===== src/rtl/input_press_classifier_if.sv =====
// input_press_classifier_if: debounced edge inputs and classified press events of one button.
interface input_press_classifier_if;
    logic ondn;
    logic onup;
    logic short_press;
    logic long_press;
    logic double_press;
    logic held;
    logic repeat_press;
    modport master(output ondn, onup, input short_press, long_press, double_press, held, repeat_press);
    modport slave(input ondn, onup, output short_press, long_press, double_press, held, repeat_press);
endinterface


===== src/rtl/input_press_classifier.sv =====
// input_press_classifier: turns one button's debounced edges into short/long/double press pulses.
// Optional INPUT_PRESS_REPEAT_EN adds an auto-repeat pulse train while the button is long-held.
module input_press_classifier #(
    parameter int CNT_W        = 28,
    parameter int LONG_TICKS   = 50_000_000,
    parameter int DOUBLE_TICKS = 25_000_000,
    parameter int REPEAT_TICKS = 10_000_000
) (
    input logic clk,
    input logic rst,
    input_press_classifier_if.slave bus
);
    typedef enum logic [2:0] {IDLE, PRESSED, WAIT2, PRESS2, HELD} state_t;
    localparam logic [CNT_W-1:0] LONG_END   = CNT_W'(LONG_TICKS - 1);
    localparam logic [CNT_W-1:0] DOUBLE_END = CNT_W'(DOUBLE_TICKS - 1);
    localparam logic [CNT_W-1:0] CNT_MAX    = '1;
    state_t state, state_nx;
    logic [CNT_W-1:0] cnt, cnt_nx, cnt_inc;
    logic short_nx, long_nx, double_nx;
    assign cnt_inc = (cnt == CNT_MAX) ? cnt : cnt + CNT_W'(1);
    always_comb begin
        state_nx  = state;
        cnt_nx    = cnt;
        short_nx  = 1'b0;
        long_nx   = 1'b0;
        double_nx = 1'b0;
        case (state)
            IDLE: if (bus.ondn) begin
                state_nx = PRESSED;
                cnt_nx   = '0;
            end
            PRESSED: begin
                cnt_nx = cnt_inc;
                if (bus.onup) begin
                    state_nx = WAIT2;
                    cnt_nx   = '0;
                end else if (cnt == LONG_END) begin
                    state_nx = HELD;
                    long_nx  = 1'b1;
                end
            end
            WAIT2: begin
                cnt_nx = cnt_inc;
                if (bus.ondn) begin
                    state_nx = PRESS2;
                    cnt_nx   = '0;
                end else if (cnt == DOUBLE_END) begin
                    state_nx = IDLE;
                    short_nx = 1'b1;
                end
            end
            PRESS2: if (bus.onup) begin
                state_nx  = IDLE;
                double_nx = 1'b1;
            end
            HELD: state_nx = bus.onup ? IDLE : HELD;
            default: state_nx = IDLE;
        endcase
    end
    always_ff @(posedge clk or posedge rst) begin
        if (rst) begin
            state            <= IDLE;
            cnt              <= '0;
            bus.short_press  <= 1'b0;
            bus.long_press   <= 1'b0;
            bus.double_press <= 1'b0;
            bus.held         <= 1'b0;
        end else begin
            state            <= state_nx;
            cnt              <= cnt_nx;
            bus.short_press  <= short_nx;
            bus.long_press   <= long_nx;
            bus.double_press <= double_nx;
            bus.held         <= (state_nx == HELD);
        end
    end
`ifdef INPUT_PRESS_REPEAT_EN
    localparam logic [CNT_W-1:0] REPEAT_END = CNT_W'(REPEAT_TICKS - 1);
    logic [CNT_W-1:0] rcnt, rcnt_nx;
    logic repeat_nx;
    // rcnt idles at zero outside HELD, so it starts from zero on every entry
    always_comb begin
        rcnt_nx   = (state != HELD || rcnt == REPEAT_END) ? '0 :
                    (rcnt == CNT_MAX) ? rcnt : rcnt + CNT_W'(1);
        repeat_nx = (state == HELD) && !bus.onup && (rcnt == REPEAT_END);
    end
    always_ff @(posedge clk or posedge rst) begin
        if (rst) begin
            rcnt             <= '0;
            bus.repeat_press <= 1'b0;
        end else begin
            rcnt             <= rcnt_nx;
            bus.repeat_press <= repeat_nx;
        end
    end
`else
    assign bus.repeat_press = 1'b0;
`endif
endmodule

===== src/flat_wrapper.sv =====
// flat-port wrapper written by rule: the top's interface ports become plain ports
module input_press_classifier_flat 
#(
    parameter int CNT_W        = 28,
    parameter int LONG_TICKS   = 50_000_000,
    parameter int DOUBLE_TICKS = 25_000_000,
    parameter int REPEAT_TICKS = 10_000_000
)
  (clk, rst, bus_ondn, bus_onup, bus_short_press, bus_long_press, bus_double_press, bus_held, bus_repeat_press);
  input_press_classifier_if bus_i ();
  input logic clk;
  input logic rst;
  input wire logic [$bits(bus_i.ondn)-1:0] bus_ondn;
  input wire logic [$bits(bus_i.onup)-1:0] bus_onup;
  output wire logic [$bits(bus_i.short_press)-1:0] bus_short_press;
  output wire logic [$bits(bus_i.long_press)-1:0] bus_long_press;
  output wire logic [$bits(bus_i.double_press)-1:0] bus_double_press;
  output wire logic [$bits(bus_i.held)-1:0] bus_held;
  output wire logic [$bits(bus_i.repeat_press)-1:0] bus_repeat_press;
  assign bus_i.ondn = bus_ondn;
  assign bus_i.onup = bus_onup;
  assign bus_short_press = bus_i.short_press;
  assign bus_long_press = bus_i.long_press;
  assign bus_double_press = bus_i.double_press;
  assign bus_held = bus_i.held;
  assign bus_repeat_press = bus_i.repeat_press;
  input_press_classifier #(.CNT_W(CNT_W), .LONG_TICKS(LONG_TICKS), .DOUBLE_TICKS(DOUBLE_TICKS), .REPEAT_TICKS(REPEAT_TICKS)) u_core (.clk(clk), .rst(rst), .bus(bus_i));
endmodule

===== config.mk =====
export PLATFORM = ihp-sg13g2
export DESIGN_NAME = input_press_classifier_flat
export DESIGN_NICKNAME = d
export VERILOG_FILES = /design/src/rtl/input_press_classifier_if.sv /design/src/rtl/input_press_classifier.sv /design/src/flat_wrapper.sv
export SDC_FILE = /design/constraint.sdc
export NUM_CORES = 1
export LEC_CHECK = 0
export ABC_AREA = 1
export BUFFER_PORTS_ARGS = -buffer_cell sg13g2_buf_2
export CORE_ASPECT_RATIO = 1.4
export CORE_UTILIZATION = 61
export CTS_CLUSTER_SIZE = 6
export DETAILED_ROUTE_END_ITERATION = 12
export GPL_TIMING_DRIVEN = 0
export PLACE_DENSITY = 0.81
export SLEW_MARGIN = 20
export SYNTH_ARGS = -nofsm -noshare
export SYNTH_HDL_FRONTEND = slang
export SYNTH_SLANG_ARGS = --single-unit

===== constraint.sdc =====
create_clock -name clk -period 2.1 [get_ports clk]
set_input_delay 0.21 -clock clk [delete_from_list [all_inputs] [get_ports clk]]
set_output_delay 0.21 -clock clk [all_outputs]
set_load 0.05 [all_outputs]

==> results of run 1 <==
## layout by cell type, fill, tap and decap left out
cell type and count:
tielo 1, buf_2 10, nand2b_1 4, buf_4 12, xor2_1 1, nand2_1 118, dfrbpq_2 3, nor3_2 4
nor2b_1 1, nor2_1 7, nor2_2 1, nand4_1 10, nand2_2 9, buf_8 4, inv_1 38, nor3_1 5
o21ai_1 9, a21oi_1 5, nand3_1 9, dfrbpq_1 31, buf_1 27, nor4_1 4, xnor2_1 16
## per-stage QoR
stage / cells / hold WS [ps]
finish: 329 / 198.6
global route: 329 / 184.4
CTS: 326 / 184.3
detailed placement: 299 / 285.3
global placement: 285 / 282.3
floorplan: 278 / 271.4
## area by class of cell
class	instances	share of cell area, %
repair buffers	36	6.965
flip-flops and latches	34	39.60
inverters	32	4.127
tie cells	1	0.1720
clock inverters	6	0.7739
clock buffers	9	3.095
multi-input cells	203	42.18
plain buffers	8	3.095
## power groups by stage
stage	registers, mW	clock network, mW	logic, mW
3_5_place_dp	0.966	0	0.304
2_1_floorplan	0.968	0	0.193
5_1_grt	0.956	0.361	0.347
3_3_place_gp	0.965	0	0.268
4_1_cts	0.953	0.335	0.314
6_report	0.954	0.321	0.312
## timing repair
| action | in CTS | in global routing |
|---|---|---|
| cloned | 0 | 0 |
| resized for setup | 5 | 6 |
| setup buffers | 12 | 5 |
| pin swaps | 7 | 8 |
| setup endpoints to repair | 28 | 21 |
## worst max-delay path, delay by kind of cell (launching register included)
family | cells | cell delay [ps]
buffers and inverters | 6 | 590
flip-flops | 1 | 190
AND/OR/NAND/NOR | 11 | 1090
## flip-flops by register name, indices dropped and copies added, names as in the netlist
name,cells
u_core.cnt,28
u_core.state,2
u_core.bus.double_press,1
u_core.bus.held,1
u_core.bus.long_press,1
u_core.bus.short_press,1
## cell families after synthesis
kind of cell | Yosys count | share of synthesized area (%)
compound gates | 14 | 3.391
xor+xnor | 17 | 6.589
buf+inv | 40 | 7.897
flops | 34 | 44.48
other cells | 1 | 0.1938
simple gates | 172 | 37.45
## final timing paths
check / start / end / slack (ps) / depth (start not counted)
max: u_core.cnt[3] / u_core.cnt[10] / 130 / 17
min: bus_onup / u_core.state[1] / 200 / 3
max reg2reg: u_core.cnt[3] / u_core.cnt[10] / 130 / 17
min reg2reg: u_core.cnt[3] / u_core.cnt[3] / 300 / 2
max in group asynchronous: rst / u_core.state[1] / 1350 / 5
min in group asynchronous: rst / u_core.cnt[27] / 530 / 4
## layer usage
metal   global-route usage [%]  share of wire (%)  vias up
Metal2                   22.20                 52      826
Metal4                  0.8675                 10        0
Metal5                       0                  0        -
Metal1                       -                  -      997
Metal3                   9.336                 37       94
==> flow_metrics.py, run 1 <==
metrics = {
    "yosys": {
        "ys.flop_type": "dfrbpq_1",
        "netlist_top_cells_count": "nand2_1 (118), dfrbpq_1 (34), inv_1 (32), xnor2_1 (16), nand4_1 (10)",
        "yosys.area.top_type": "dfrbpq_1",
        "ys_seq_area_share_pct": 44.48,
        "syn_area_um2": 3745,
        "synth_cell_type_count": 20,
        "ys_seq_elements": 34,
        "yosysMostFrequentCell": "nand2_1",
        "syn_inst": 278,
        "syn_nets": 282,
        "ys_warn_count": 1,
        "yosysTopAreaCellShare_pct": 44.48,
        "syn_area_per_cell_um2": 13.47,
        "synthTopCellsByArea": "dfrbpq_1 (44%), nand2_1 (23%), xnor2_1 (6.2%)",
    },
    "timing": {
        "worst-slew-pin-transition_ps": 275.3,
        "finalSetupTns_ps": 0,
        "finalSetupViolations": 0,
        "fanout_violations": 0,
        "finalCritPeriodShare_pct": 93.92,
        "timing.fmax_mhz": 507.0,
        "relSlewSlack_pct": 89.02,
        "fin_ws_ps": 127.7,
        "period_needed_ps": 1972,
        "skew_ps": 5.007,
        "maxSlewViolCount": 0,
        "hold_viol_final": 0,
    },
    "clocking": {
        "cts_tree": "built",
        "worstSkewPairLatency_ps": 230,
        "clk_path_buf_depth": 2,
        "cts.sinks": 34,
        "cts_root_buffer": "buf_4",
        "path_clk_slew_ps": 40,
        "h-tree-depth": 3,
        "numCtsBuffers": 9,
        "cts-hold-fix-buffers": 0,
    },
    "worst_setup_path": {
        "worst_path_largest_cell_delay_ps": 190,
        "critPathLaunchType": "register",
        "cpMostUsedCell": "nor3_2",
        "crit_type": "reg2reg",
        "crit_chain": "inv_1, nor3_2, nand4_1, nor3_2, nand4_1, buf_2, nor3_2, nand3_1, buf_2, nor3_2, nand3_1, buf_8, buf_8, buf_4, nand2_1, nand2_1, nand2_1",
        "critical_path_arrival_ps": 2080,
        "cpMaxStageDelayCell": "dfrbpq_1",
        "cp-end-kind": "register",
        "worst-path-max-fanout": 8,
        "crit_required_ps": 2210,
    },
    "layout": {
        "syn2layout_area_growth_pct": 12.69,
        "fill_cells": 313,
        "utilization_pct": 70.74,
        "design_area_um2": 4220,
        "n_antenna_cell": 0,
        "nets": 329,
        "seq_area_um2": 1671,
        "drive_above_1_share_pct": 13.07,
        "multi_input_area_um2": 1780,
    },
    "placement": {
        "place_congestion": 0.4564,
        "dp_hpwl_um": 4544,
        "io_buffers": 7,
        "place_area_um2": 3910,
        "place_ws_ps": -492.8,
    },
    "outcome": {
        "status": "finished clean",
    },
    "drt": {
        "vias": 1917,
        "vias_per_cell": 5.827,
        "dr_wl_metal3_um": 2410,
        "drc": 0,
        "ant_nets": 0,
        "metal2Wirelength_um": 3388,
        "drtPass1Iterations": 4,
        "wl_per_cell_um": 19.64,
        "drt_iter0_markers": 133,
        "drt-total-wl_um": 6460,
        "metal4_length_um": 661,
    },
    "global_routing": {
        "grt_util_all_layers_pct": 7.526,
        "antenna_found_initial": 0,
        "grt_pass1_wl_um": 10590,
        "grt_max_degree": 9,
        "overflow": 0,
        "grt_pass1_vias": 1798,
    },
    "floorplanning": {
        "taps": 0,
        "die_y_um": 127.7,
        "die_x_um": 101.2,
        "coreArea_um2": 5966,
        "initial_utilization_pct": 62.77,
        "io-pin-count": 9,
        "rows": 24,
        "die-area_um2": 12930,
    },
    "power": {
        "p_clk_share_pct": 20.2,
        "p_leak_nw": 127.0,
        "vdd_ir_drop_max_v": 0.002777,
        "power.switching_uw": 386.7,
        "comb_power_share_pct": 19.7,
        "intPower_mw": 1.201,
        "p_total_mw": 1.588,
        "power.density_nw_per_um2": 376.3,
        "switching_share_pct": 24.35,
        "seqPwrFrac_pct": 60.1,
    },
    "flow_run": {
        "maxCapViolations": 0,
    },
    "hold_path": {
        "hold_class": "in2reg",
    },
}
Power figures use the tool's default switching activity.
==> run 2: changes to the inputs <==
--- a/config.mk
+++ b/config.mk
@@ -7,7 +7,7 @@
 export LEC_CHECK = 0
 export ABC_AREA = 1
 export BUFFER_PORTS_ARGS = -buffer_cell sg13g2_buf_2
-export CORE_ASPECT_RATIO = 1.4
+export CORE_ASPECT_RATIO = 0.75
 export CORE_UTILIZATION = 61
 export CTS_CLUSTER_SIZE = 6
 export DETAILED_ROUTE_END_ITERATION = 12
==> run 2 against run 1 <==
Final area grew 3.0%. Sequential cell count is the same. Largest power group unchanged. Maximum frequency shrank 0.40%. Global-route usage is essentially flat. Combinational power is essentially flat. Die area shrank 0.16%.
==> flow_metrics.py, run 2 (same netlist as run 1, synthesis figures left out) <==
metrics = {
    "timing": {
        "period_needed_ps": 1980,
        "skew_ps": 5.265,
        "finalSetupViolations": 0,
        "finalCritPeriodShare_pct": 94.30,
        "hold_viol_final": 0,
        "relSlewSlack_pct": 89.54,
        "worst-slew-pin-transition_ps": 262.2,
        "whs_ps": 194.5,
        "maxSlewViolCount": 0,
        "fanout_violations": 0,
        "timing.fmax_mhz": 505.0,
    },
    "global_routing": {
        "grt_util_all_layers_pct": 7.556,
        "grt_pass1_vias": 1960,
        "grt_max_degree": 9,
        "grt_pass1_wl_um": 10880,
        "overflow": 0,
        "antenna_found_initial": 0,
    },
    "worst_setup_path": {
        "crit_start": "u_core.cnt[1]",
        "cpMaxStageDelayCell": "dfrbpq_2",
        "worst_path_largest_cell_delay_ps": 210,
        "r2r-start": "u_core.cnt[1]",
        "crit_required_ps": 2210,
        "cp-end-kind": "register",
        "critical_path_arrival_ps": 2090,
        "cpMostUsedCell": "buf_1",
        "crit_type": "reg2reg",
        "reg2reg_depth": 22,
        "crit_chain": "nand2_2, nor3_2, nand4_1, buf_1, buf_1, buf_1, buf_1, buf_1, buf_1, buf_1, buf_1, buf_1, buf_1, buf_1, buf_1, buf_1, nor2_2, buf_1, xnor2_1, nand2_2, nand2_1, nand2_1",
        "critPathLaunchType": "register",
        "crit_family": "buffers and inverters",
        "r2r_slack_ps": 120,
        "worstReg2RegEnd": "u_core.cnt[8]",
        "crit_buf_inv": 14,
        "worst-path-max-fanout": 3,
    },
    "clocking": {
        "path_clk_slew_ps": 40,
        "cts_tree": "built",
        "clk_path_buf_depth": 2,
        "worstSkewPairLatency_ps": 220,
        "cts.sinks": 34,
        "h-tree-depth": 3,
        "numCtsBuffers": 9,
        "cts_root_buffer": "buf_4",
        "cts-hold-fix-buffers": 0,
    },
    "layout": {
        "drive_above_1_share_pct": 12.32,
        "top_register": "u_core.cnt",
        "largest_reg_flops": 28,
        "multi_input_area_um2": 1784,
        "final_common_cell": "nand2_1",
        "utilization_pct": 75.37,
        "nets": 341,
        "fin_cells": 341,
        "final_cell_mix": "nand2_1 (117), buf_1 (42), inv_1 (37)",
        "syn2layout_area_growth_pct": 16.09,
        "n_antenna_cell": 0,
        "top_regs": "u_core.cnt x28, u_core.state x2",
        "design_area_um2": 4347,
        "seq_area_um2": 1671,
        "fill_cells": 248,
    },
    "floorplanning": {
        "coreArea_um2": 5768,
        "die_x_um": 125.5,
        "die_y_um": 102.9,
        "die-area_um2": 12910,
        "taps": 0,
        "rows": 17,
        "initial_utilization_pct": 64.93,
        "io-pin-count": 9,
    },
    "drt": {
        "vias": 1895,
        "drt_iter0_markers": 94,
        "drc": 0,
        "ant_nets": 0,
        "drt-total-wl_um": 6703,
        "vias_per_cell": 5.557,
        "drtPass1Iterations": 4,
        "wl_per_cell_um": 19.66,
    },
    "placement": {
        "place_area_um2": 3903,
        "dp_hpwl_um": 4392,
        "dp.cells": 298,
        "place_congestion": 0.4619,
        "io_buffers": 7,
    },
    "hold_path": {
        "hold_end": "u_core.bus.double_press",
        "hold_depth": 3,
        "min_from": "bus_onup",
        "hold_class": "in2reg",
    },
    "outcome": {
        "status": "finished clean",
    },
    "power": {
        "vdd_ir_drop_max_v": 0.002874,
        "p_leak_nw": 117.5,
        "p_total_mw": 1.594,
        "power.density_nw_per_um2": 366.6,
    },
    "flow_run": {
        "maxCapViolations": 0,
    },
}
==> run 2: cell types whose count changed in the layout (fill, tap and decap cells not counted) <==
cell,before,now
buf_1,27,42
inv_2,0,1
buf_2,10,7
buf_4,12,10
buf_16,0,1
nand2_1,118,117
buf_8,4,5
inv_1,38,37
nand2_2,9,10
==> run 2: worst max-delay path by stage <==
stage / endpoint / slack, ps / cells past startpoint
floorplan: u_core.cnt[12] / 170 / 14
global route: u_core.cnt[12] / -40 / 16
detailed placement: u_core.cnt[12] / -370 / 15
finish: u_core.cnt[8] / 120 / 22
CTS: u_core.cnt[9] / 10 / 25
global placement: u_core.cnt[12] / -180 / 14
==> run 2: layout make-up <==
class | instances | area share, %
inverter | 32 | 4.048
sequential | 34 | 38.44
clock inverter | 6 | 0.7513
tie | 1 | 0.1669
multi-input combinational | 203 | 41.03
clock buffer | 9 | 3.005
buffer | 8 | 3.005
timing repair buffer | 48 | 9.558
==> run 2: power by group <==
group	internal, mW	switching, mW
registers	0.935	0.0224
logic	0.105	0.208
clock network	0.165	0.158
==> run 2: metal layers <==
metal	vias up	global-route usage, %	wire [um]
Metal1	1014	-	-
Metal2	822	17.76	3296
Metal3	59	12.22	3024
Metal4	0	1.030	383
Metal5	-	0	0
==> run 2: timing repair <==
| action | in CTS | in global routing |
|---|---|---|
| cloned | 0 | 0 |
| gates resized for setup | 4 | 10 |
| pin swaps | 6 | 9 |
| setup endpoints to repair | 26 | 19 |
| setup buffers | 21 | 10 |
==> run 2: per-stage QoR <==
stage	setup TNS, ps	setup WS [ps]
2_1_floorplan	0	171.1
3_3_place_gp	-3894	-180.7
3_5_place_dp	-6786	-370.2
4_1_cts	0	11.19
5_1_grt	-514.9	-41.21
6_report	0	119.8
==> run 2: tightest hold or removal path, stage by stage <==
cell and delay (ps):
buf_2 60, inv_1 70, nor4_1 50
